<file path="src/rtl/marma_xbar_router_if.sv">
// Marma crossbar router bus interface.
// Bundles the per-port flit handshakes, payloads and drop status of the router.
//   in_valid/in_ready/in_dest/in_data  : packed per-input flit push handshake
//   out_valid/out_ready/out_data/out_src : packed per-output registered flit handshake
//   drop_pulse/drop_count               : illegal-destination discard status
// master: the traffic side (drives inputs and out_ready); slave: the router.
interface marma_xbar_router_if #(
    parameter int NUM_PORTS  = 4,
    parameter int DATA_WIDTH = 64,
    parameter int DEST_WIDTH = 4
);
    localparam int PORT_W = (NUM_PORTS > 2) ? $clog2(NUM_PORTS) : 1;

    logic [NUM_PORTS-1:0]            in_valid;
    logic [NUM_PORTS-1:0]            in_ready;
    logic [NUM_PORTS*DEST_WIDTH-1:0] in_dest;
    logic [NUM_PORTS*DATA_WIDTH-1:0] in_data;
    logic [NUM_PORTS-1:0]            out_valid;
    logic [NUM_PORTS-1:0]            out_ready;
    logic [NUM_PORTS*DATA_WIDTH-1:0] out_data;
    logic [NUM_PORTS*PORT_W-1:0]     out_src;
    logic                            drop_pulse;
    logic [15:0]                     drop_count;

    modport master (
        output in_valid, in_dest, in_data, out_ready,
        input  in_ready, out_valid, out_data, out_src, drop_pulse, drop_count
    );

    modport slave (
        input  in_valid, in_dest, in_data, out_ready,
        output in_ready, out_valid, out_data, out_src, drop_pulse, drop_count
    );
endinterface

</file>
<file path="src/rtl/marma_xbar_router.sv">
// Marma buffered crossbar router.
// Each input owns a FIFO of {dest, data} entries. Each output has a round-robin
// arbiter over the inputs whose head targets it and a registered valid/ready
// stage that holds its flit under backpressure. Heads with dest >= NUM_PORTS
// are discarded and counted.
//   clk, rst : single clock, synchronous active-high reset
//   bus      : slave modport of marma_xbar_router_if (flit ports and drop status)
module marma_xbar_router #(
    parameter int NUM_PORTS  = 4,
    parameter int DATA_WIDTH = 64,
    parameter int FIFO_DEPTH = 4,
    parameter int DEST_WIDTH = 4
) (
    input logic                clk,
    input logic                rst,
    marma_xbar_router_if.slave bus
);
    localparam int PORT_W  = (NUM_PORTS > 2) ? $clog2(NUM_PORTS) : 1;
    localparam int AW      = $clog2(FIFO_DEPTH);
    localparam int CW      = AW + 1;
    localparam int ENTRY_W = DEST_WIDTH + DATA_WIDTH;
    localparam int unsigned NP = NUM_PORTS;

    logic [ENTRY_W-1:0]              mem [NUM_PORTS][FIFO_DEPTH];
    logic [AW-1:0]                   rd_ptr [NUM_PORTS];
    logic [AW-1:0]                   wr_ptr [NUM_PORTS];
    logic [CW-1:0]                   count [NUM_PORTS];
    logic [PORT_W-1:0]               rr_ptr [NUM_PORTS];
    logic [NUM_PORTS-1:0]            out_valid_q;
    logic [NUM_PORTS*DATA_WIDTH-1:0] out_data_q;
    logic [NUM_PORTS*PORT_W-1:0]     out_src_q;
    logic                            drop_pulse_q;
    logic [15:0]                     drop_count_q;

    logic [NUM_PORTS-1:0]  in_ready_c;
    logic [NUM_PORTS-1:0]  push;
    logic [NUM_PORTS-1:0]  head_valid;
    logic [NUM_PORTS-1:0]  head_legal;
    logic [NUM_PORTS-1:0]  drop;
    logic [DEST_WIDTH-1:0] head_dest [NUM_PORTS];
    logic [DATA_WIDTH-1:0] head_data [NUM_PORTS];
    logic [NUM_PORTS-1:0]  out_free;
    logic [NUM_PORTS-1:0]  grant_valid;
    logic [PORT_W-1:0]     grant_src [NUM_PORTS];
    logic [NUM_PORTS-1:0]  pop;
    logic [PORT_W:0]       drop_n;
    logic [16:0]           drop_sum;

    // Input side: acceptance depends on registered occupancy only.
    always_comb begin
        for (int unsigned i = 0; i < NP; i++) begin
            in_ready_c[i] = !rst && (count[i] < CW'(FIFO_DEPTH));
            push[i]       = bus.in_valid[i] && in_ready_c[i];
            head_valid[i] = (count[i] != '0);
            {head_dest[i], head_data[i]} = mem[i][rd_ptr[i]];
            // Zero-extend so NUM_PORTS fits even when it equals 2**DEST_WIDTH.
            head_legal[i] = {1'b0, head_dest[i]} < (DEST_WIDTH + 1)'(NUM_PORTS);
            drop[i]       = head_valid[i] && !head_legal[i];
        end
    end

    // Per-output round-robin arbitration; illegal heads pop unconditionally.
    always_comb begin : arb
        logic [PORT_W-1:0] cand;
        cand   = '0;
        pop    = drop;
        drop_n = '0;
        for (int unsigned i = 0; i < NP; i++) begin
            drop_n = drop_n + (PORT_W + 1)'(drop[i]);
        end
        for (int unsigned j = 0; j < NP; j++) begin
            out_free[j]    = !out_valid_q[j] || bus.out_ready[j];
            grant_valid[j] = 1'b0;
            grant_src[j]   = '0;
            for (int unsigned k = 0; k < NP; k++) begin
                cand = PORT_W'((32'(rr_ptr[j]) + k) % NP);
                if (!grant_valid[j] && head_valid[cand] && head_legal[cand] &&
                    head_dest[cand] == DEST_WIDTH'(j)) begin
                    grant_valid[j] = 1'b1;
                    grant_src[j]   = cand;
                end
            end
            if (out_free[j] && grant_valid[j]) begin
                pop[grant_src[j]] = 1'b1;
            end
        end
        drop_sum = 17'(drop_count_q) + 17'(drop_n);
    end

    always_ff @(posedge clk) begin
        if (rst) begin
            for (int unsigned i = 0; i < NP; i++) begin
                rd_ptr[i] <= '0;
                wr_ptr[i] <= '0;
                count[i]  <= '0;
                rr_ptr[i] <= '0;
            end
            out_valid_q  <= '0;
            out_data_q   <= '0;
            out_src_q    <= '0;
            drop_pulse_q <= 1'b0;
            drop_count_q <= '0;
        end else begin
            for (int unsigned i = 0; i < NP; i++) begin
                if (push[i]) begin
                    mem[i][wr_ptr[i]] <= {bus.in_dest[i*DEST_WIDTH +: DEST_WIDTH],
                                          bus.in_data[i*DATA_WIDTH +: DATA_WIDTH]};
                    wr_ptr[i] <= wr_ptr[i] + AW'(1);
                end
                if (pop[i]) begin
                    rd_ptr[i] <= rd_ptr[i] + AW'(1);
                end
                count[i] <= count[i] + CW'(push[i]) - CW'(pop[i]);
            end
            for (int unsigned j = 0; j < NP; j++) begin
                if (out_free[j]) begin
                    out_valid_q[j] <= grant_valid[j];
                    if (grant_valid[j]) begin
                        out_data_q[j*DATA_WIDTH +: DATA_WIDTH] <= head_data[grant_src[j]];
                        out_src_q[j*PORT_W +: PORT_W]          <= grant_src[j];
                        rr_ptr[j] <= (grant_src[j] == PORT_W'(NUM_PORTS - 1)) ?
                                     '0 : grant_src[j] + PORT_W'(1);
                    end
                end
            end
            drop_pulse_q <= |drop;
            drop_count_q <= drop_sum[16] ? '1 : drop_sum[15:0];
        end
    end

    assign bus.in_ready   = in_ready_c;
    assign bus.out_valid  = out_valid_q;
    assign bus.out_data   = out_data_q;
    assign bus.out_src    = out_src_q;
    assign bus.drop_pulse = drop_pulse_q;
    assign bus.drop_count = drop_count_q;
endmodule

</file>
<file path="src/flat_wrapper.sv">
// flat-port wrapper written by rule: the top's interface ports become plain ports
module marma_xbar_router_flat 
#(
    parameter int NUM_PORTS  = 4,
    parameter int DATA_WIDTH = 64,
    parameter int FIFO_DEPTH = 4,
    parameter int DEST_WIDTH = 4
)
  (clk, rst, bus_in_valid, bus_in_dest, bus_in_data, bus_out_ready, bus_in_ready, bus_out_valid, bus_out_data, bus_out_src, bus_drop_pulse, bus_drop_count);
  marma_xbar_router_if #(.NUM_PORTS(NUM_PORTS), .DATA_WIDTH(DATA_WIDTH), .DEST_WIDTH(DEST_WIDTH)) bus_i ();
  input logic clk;
  input logic rst;
  input wire logic [$bits(bus_i.in_valid)-1:0] bus_in_valid;
  input wire logic [$bits(bus_i.in_dest)-1:0] bus_in_dest;
  input wire logic [$bits(bus_i.in_data)-1:0] bus_in_data;
  input wire logic [$bits(bus_i.out_ready)-1:0] bus_out_ready;
  output wire logic [$bits(bus_i.in_ready)-1:0] bus_in_ready;
  output wire logic [$bits(bus_i.out_valid)-1:0] bus_out_valid;
  output wire logic [$bits(bus_i.out_data)-1:0] bus_out_data;
  output wire logic [$bits(bus_i.out_src)-1:0] bus_out_src;
  output wire logic [$bits(bus_i.drop_pulse)-1:0] bus_drop_pulse;
  output wire logic [$bits(bus_i.drop_count)-1:0] bus_drop_count;
  assign bus_i.in_valid = bus_in_valid;
  assign bus_i.in_dest = bus_in_dest;
  assign bus_i.in_data = bus_in_data;
  assign bus_i.out_ready = bus_out_ready;
  assign bus_in_ready = bus_i.in_ready;
  assign bus_out_valid = bus_i.out_valid;
  assign bus_out_data = bus_i.out_data;
  assign bus_out_src = bus_i.out_src;
  assign bus_drop_pulse = bus_i.drop_pulse;
  assign bus_drop_count = bus_i.drop_count;
  marma_xbar_router #(.NUM_PORTS(NUM_PORTS), .DATA_WIDTH(DATA_WIDTH), .FIFO_DEPTH(FIFO_DEPTH), .DEST_WIDTH(DEST_WIDTH)) u_core (.clk(clk), .rst(rst), .bus(bus_i));
endmodule
</file>
<file path="config.mk">
export PLATFORM = ihp-sg13g2
export DESIGN_NAME = marma_xbar_router_flat
export DESIGN_NICKNAME = d
export VERILOG_FILES = /design/src/rtl/marma_xbar_router_if.sv /design/src/rtl/marma_xbar_router.sv /design/src/flat_wrapper.sv
export SDC_FILE = /design/constraint.sdc
export NUM_CORES = 2
export LEC_CHECK = 0
export BUFFER_PORTS_ARGS = -buffer_cell sg13g2_buf_2
export CAP_MARGIN = 5
export CORE_MARGIN = 20
export CORE_UTILIZATION = 60
export CTS_CLUSTER_DIAMETER = 50
export DETAILED_ROUTE_END_ITERATION = 8
export PLACE_DENSITY = 0.85
export SLEW_MARGIN = 30
export SYNTH_ARGS = -nofsm -noshare
export SYNTH_HDL_FRONTEND = slang
export SYNTH_SLANG_ARGS = --single-unit
</file>
<file path="constraint.sdc">
create_clock -name clk -period 5.8 [get_ports clk]
set_input_delay 0.29 -clock clk [delete_from_list [all_inputs] [get_ports clk]]
set_output_delay 0.29 -clock clk [all_outputs]
set_load 0.05 [all_outputs]
</file>
==> flow_summary.yaml <==
outcome:
  status: "finished with violations"
  violations: "fanout limit"
routing:
  num_vias: 49700
  drc: 0
  post_drt_wl_per_cell_um: 39.5
  wl_metal2_um: 152000
  vias_per_cell: 6.52
  routed_wl_um: 301000
  postRouteAntennaNets: 0
  top_layer_used: "Metal5"
  metal4_wirelength_um: 19300
  wl_metal3_um: 128000
  drtIter0Drc: 3663
  dr.pass1.iters: 5
clock_network:
  h-tree-depth: 5
  cts-root-buf: "buf_16"
  ctsLongestPathBuffers: 4
  cts_buffers: 248
  clkTransAtPathRegs_ns: 0.03
  cts_tree: "done"
  clk_latency_ns: 0.44
  cts_sinks: 1409
  cts_resized: 0
  postCtsSetupBuffers: 0
sta:
  fin_crit_ns: 3.79
  worst_hold_slack_ns: 0.0792
  fmaxAchievable_ghz: 0.264
  setup_slack_ns: 2.01
  fin_worst_skew_ns: 0.0179
  slew_viol_final: 0
  finalSetupTns_ns: 0
  tightest_slew_ns: 1.47
  rsz0062_at_grt: "no"
  post-route-period-util_pct: 65.3
  slew_headroom_pct: 41.3
  setup_viol: 0
  hold_violations: 0
  drv_fanout: 1
power:
  power_density_nw_per_um2: 274
  peakVddDrop_mv: 6.54
  pwr-share-clk_pct: 23.5
  p_seq_share_pct: 46.1
  leakagePower_nw: 4360
  p_comb_share_pct: 30.4
  p_sw_share_pct: 27.8
  p_int_mw: 30.9
  switchingPower_mw: 11.9
setup_path:
  crit_path_max_fanout: 8
  worstPathCellList: "buf_2, buf_1, mux4_1, nand2_1, or3_1, a221oi_1, nor4_1, buf_1, buf_1, mux4_1, nand2_1, a21oi_1"
  cp.required_ns: 6.09
  crit_arrival_ns: 4.08
  end_kind: "register"
  critPathLaunchType: "register"
  ff2ff_setup_slack_ns: 2.01
  slowest_stage: "nor4_1"
  crit_type: "register to register"
  cp_slowest_stage_delay_ns: 0.77
  path_common_cell: "buf_1"
final_layout:
  num-nets-final: 7827
  areaGrowthSynthToFinish_pct: 25.4
  final_core_util_pct: 76.2
  drive_gt1_share_pct: 12.0
  fill_cells: 7302
logic_synthesis:
  synth_area_per_cell_um2: 24.6
  ys_seq_elements: 1409
  synthDistinctLibCells: 40
  syn_area_um2: 124000
  synthFlopType: "dfrbpq_1"
  synth-seq-area-share_pct: 55.5
  ys_warn_count: 1
  synth_cells: 5043
grt:
  antenna_found_initial: 3
  overflow: 0
  grt_max_degree: 17
  grt_pass1_vias: 50600
  grt_util_all_layers_pct: 15.3
  grt_pass1_wl_um: 430000
floorplan:
  coreArea_um2: 204000
  die_area_um2: 245000
  num_io_pins: 571
  initial_core_util_pct: 60.8
  rows: 119
  die_w_um: 495
  fp.dieH_um: 495
  nWellTaps: 0
placement:
  place.detailed.hpwl_um: 228000
  gp_congestion: 0.542
  pre_cts_slack_ns: 2.13
  portBuffers: 570
flow_run:
  drv_cap: 0
min_path:
  min_path_type: "input pin to register"
==> through the flow <==
stage                     cells  cell area, um2  power, mW
after floorplan            6451          135000       28.4
after global placement     7068          139000       31.8
after detailed placement   7068          139000       32.2
after CTS                  7619          156000       42.4
after global routing       7627          156000       44.0
final                      7627          156000       42.8
==> Yosys cell counts, types with 11 or more instances <==
cell type / number / area, um2
nor4_1: 23 / 250
buf_4: 32 / 464
nand4_1: 15 / 163
nor2_1: 62 / 450
nand3b_1: 11 / 140
nor2b_1: 16 / 145
mux4_1: 463 / 17600
nand2_1: 749 / 5440
or2_1: 23 / 209
and4_1: 14 / 203
o21ai_1: 26 / 236
nand3_1: 215 / 1950
inv_1: 21 / 114
mux2_1: 1095 / 19900
xnor2_1: 27 / 392
buf_1: 338 / 2450
and2_1: 12 / 109
a21oi_1: 289 / 2620
a221oi_1: 12 / 174
nand2b_1: 16 / 145
dfrbpq_1: 1409 / 69000
buf_2: 83 / 753
nor3_1: 16 / 145
==> flip-flops by register name (all words and copies together), names as in the netlist <==
name	count
u_core.bus.drop_count	16
u_core.bus.drop_pulse	1
u_core.bus.out_data	256
u_core.bus.out_src	8
u_core.bus.out_valid	4
u_core.count	12
u_core.mem	1088
u_core.rd_ptr	8
u_core.rr_ptr	8
u_core.wr_ptr	8
==> final timing paths <==
path / from / end / cells after the start
max: u_core.rd_ptr[0][1] / u_core.bus.out_data[228] / 12
min: bus_in_dest[14] / u_core.mem[3][134] / 2
min reg2reg: u_core.bus.out_data[213] / u_core.bus.out_data[213] / 2
max reg2reg: u_core.rd_ptr[0][1] / u_core.bus.out_data[228] / 12
==> power by group through the flow <==
stage / Clock [mW] / Combinational, mW / Sequential (mW)
2_1_floorplan: 0 / 8.09 / 20.3
3_3_place_gp: 0 / 12.2 / 19.6
3_5_place_dp: 0 / 12.5 / 19.8
4_1_cts: 10.0 / 12.7 / 19.7
5_1_grt: 10.4 / 13.7 / 20.0
6_report: 10.0 / 13.0 / 19.7
==> layer usage <==
layer	vias to the layer above	track usage [%]
Metal2	23800	37.2
Metal5	-	0.312
Metal1	23700	-
Metal4	98	1.52
Metal3	2163	23.6
==> critical path: cells and delay by family (launching register included) <==
kind / cells / cell delay, ns
compound gates: 2 / 0.22
buf+inv: 4 / 1.56
flops: 1 / 0.35
mux: 2 / 0.44
simple gates: 4 / 1.08
==> cell usage in the layout, fill, tap and decap left out, types with 14 or more instances in the layout <==
| master | count |
|---|---|
| mux2_1 | 1095 |
| nand4_1 | 15 |
| o21ai_1 | 26 |
| nand2_1 | 749 |
| buf_16 | 263 |
| dlygate4sd3_1 | 227 |
| and4_1 | 14 |
| xnor2_1 | 27 |
| buf_8 | 15 |
| a21oi_1 | 289 |
| inv_2 | 25 |
| dfrbpq_1 | 1409 |
| tiehi | 1409 |
| nor4_1 | 23 |
| nand2b_1 | 16 |
| nand3_1 | 215 |
| nor3_1 | 16 |
| buf_2 | 581 |
| or2_1 | 23 |
| inv_1 | 45 |
| nor2_1 | 62 |
| mux4_1 | 463 |
| buf_1 | 499 |
| nor2b_1 | 16 |
==> layout make-up <==
class / instances / area [um2] / area share, %
sequential: 1409 / 69000 / 44.3
multi-input combinational: 3143 / 51100 / 32.8
timing repair buffer: 1307 / 12600 / 8.09
clock buffer: 278 / 12300 / 7.88
tie: 1409 / 10200 / 6.56
clock inverter: 53 / 363 / 0.233
inverter: 27 / 210 / 0.135
antenna: 1 / 5.44 / 0.00349
==> timing repair <==
action / CTS / global route
hold buffers: 220 / 7
endpoints found under the setup margin: 0 / 0
hold endpoints to repair: 767 / 8
==> cells by family (layout without fill, tap and decap cells) <==
| kind of cell | count (synthesis) | in the layout | share of synthesized area [%] |
|---|---|---|---|
| AO/OA/AOI/OAI | 352 | 352 | 2.70 |
| XOR/XNOR | 32 | 32 | 0.374 |
| buffers and inverters | 490 | 1665 | 3.35 |
| flip-flops | 1409 | 1409 | 55.5 |
| multiplexers | 1558 | 1558 | 30.2 |
| other | 1 | 1410 | 0.00584 |
| AND/OR/NAND/NOR | 1201 | 1201 | 7.86 |
Power figures use the tool's default switching activity.
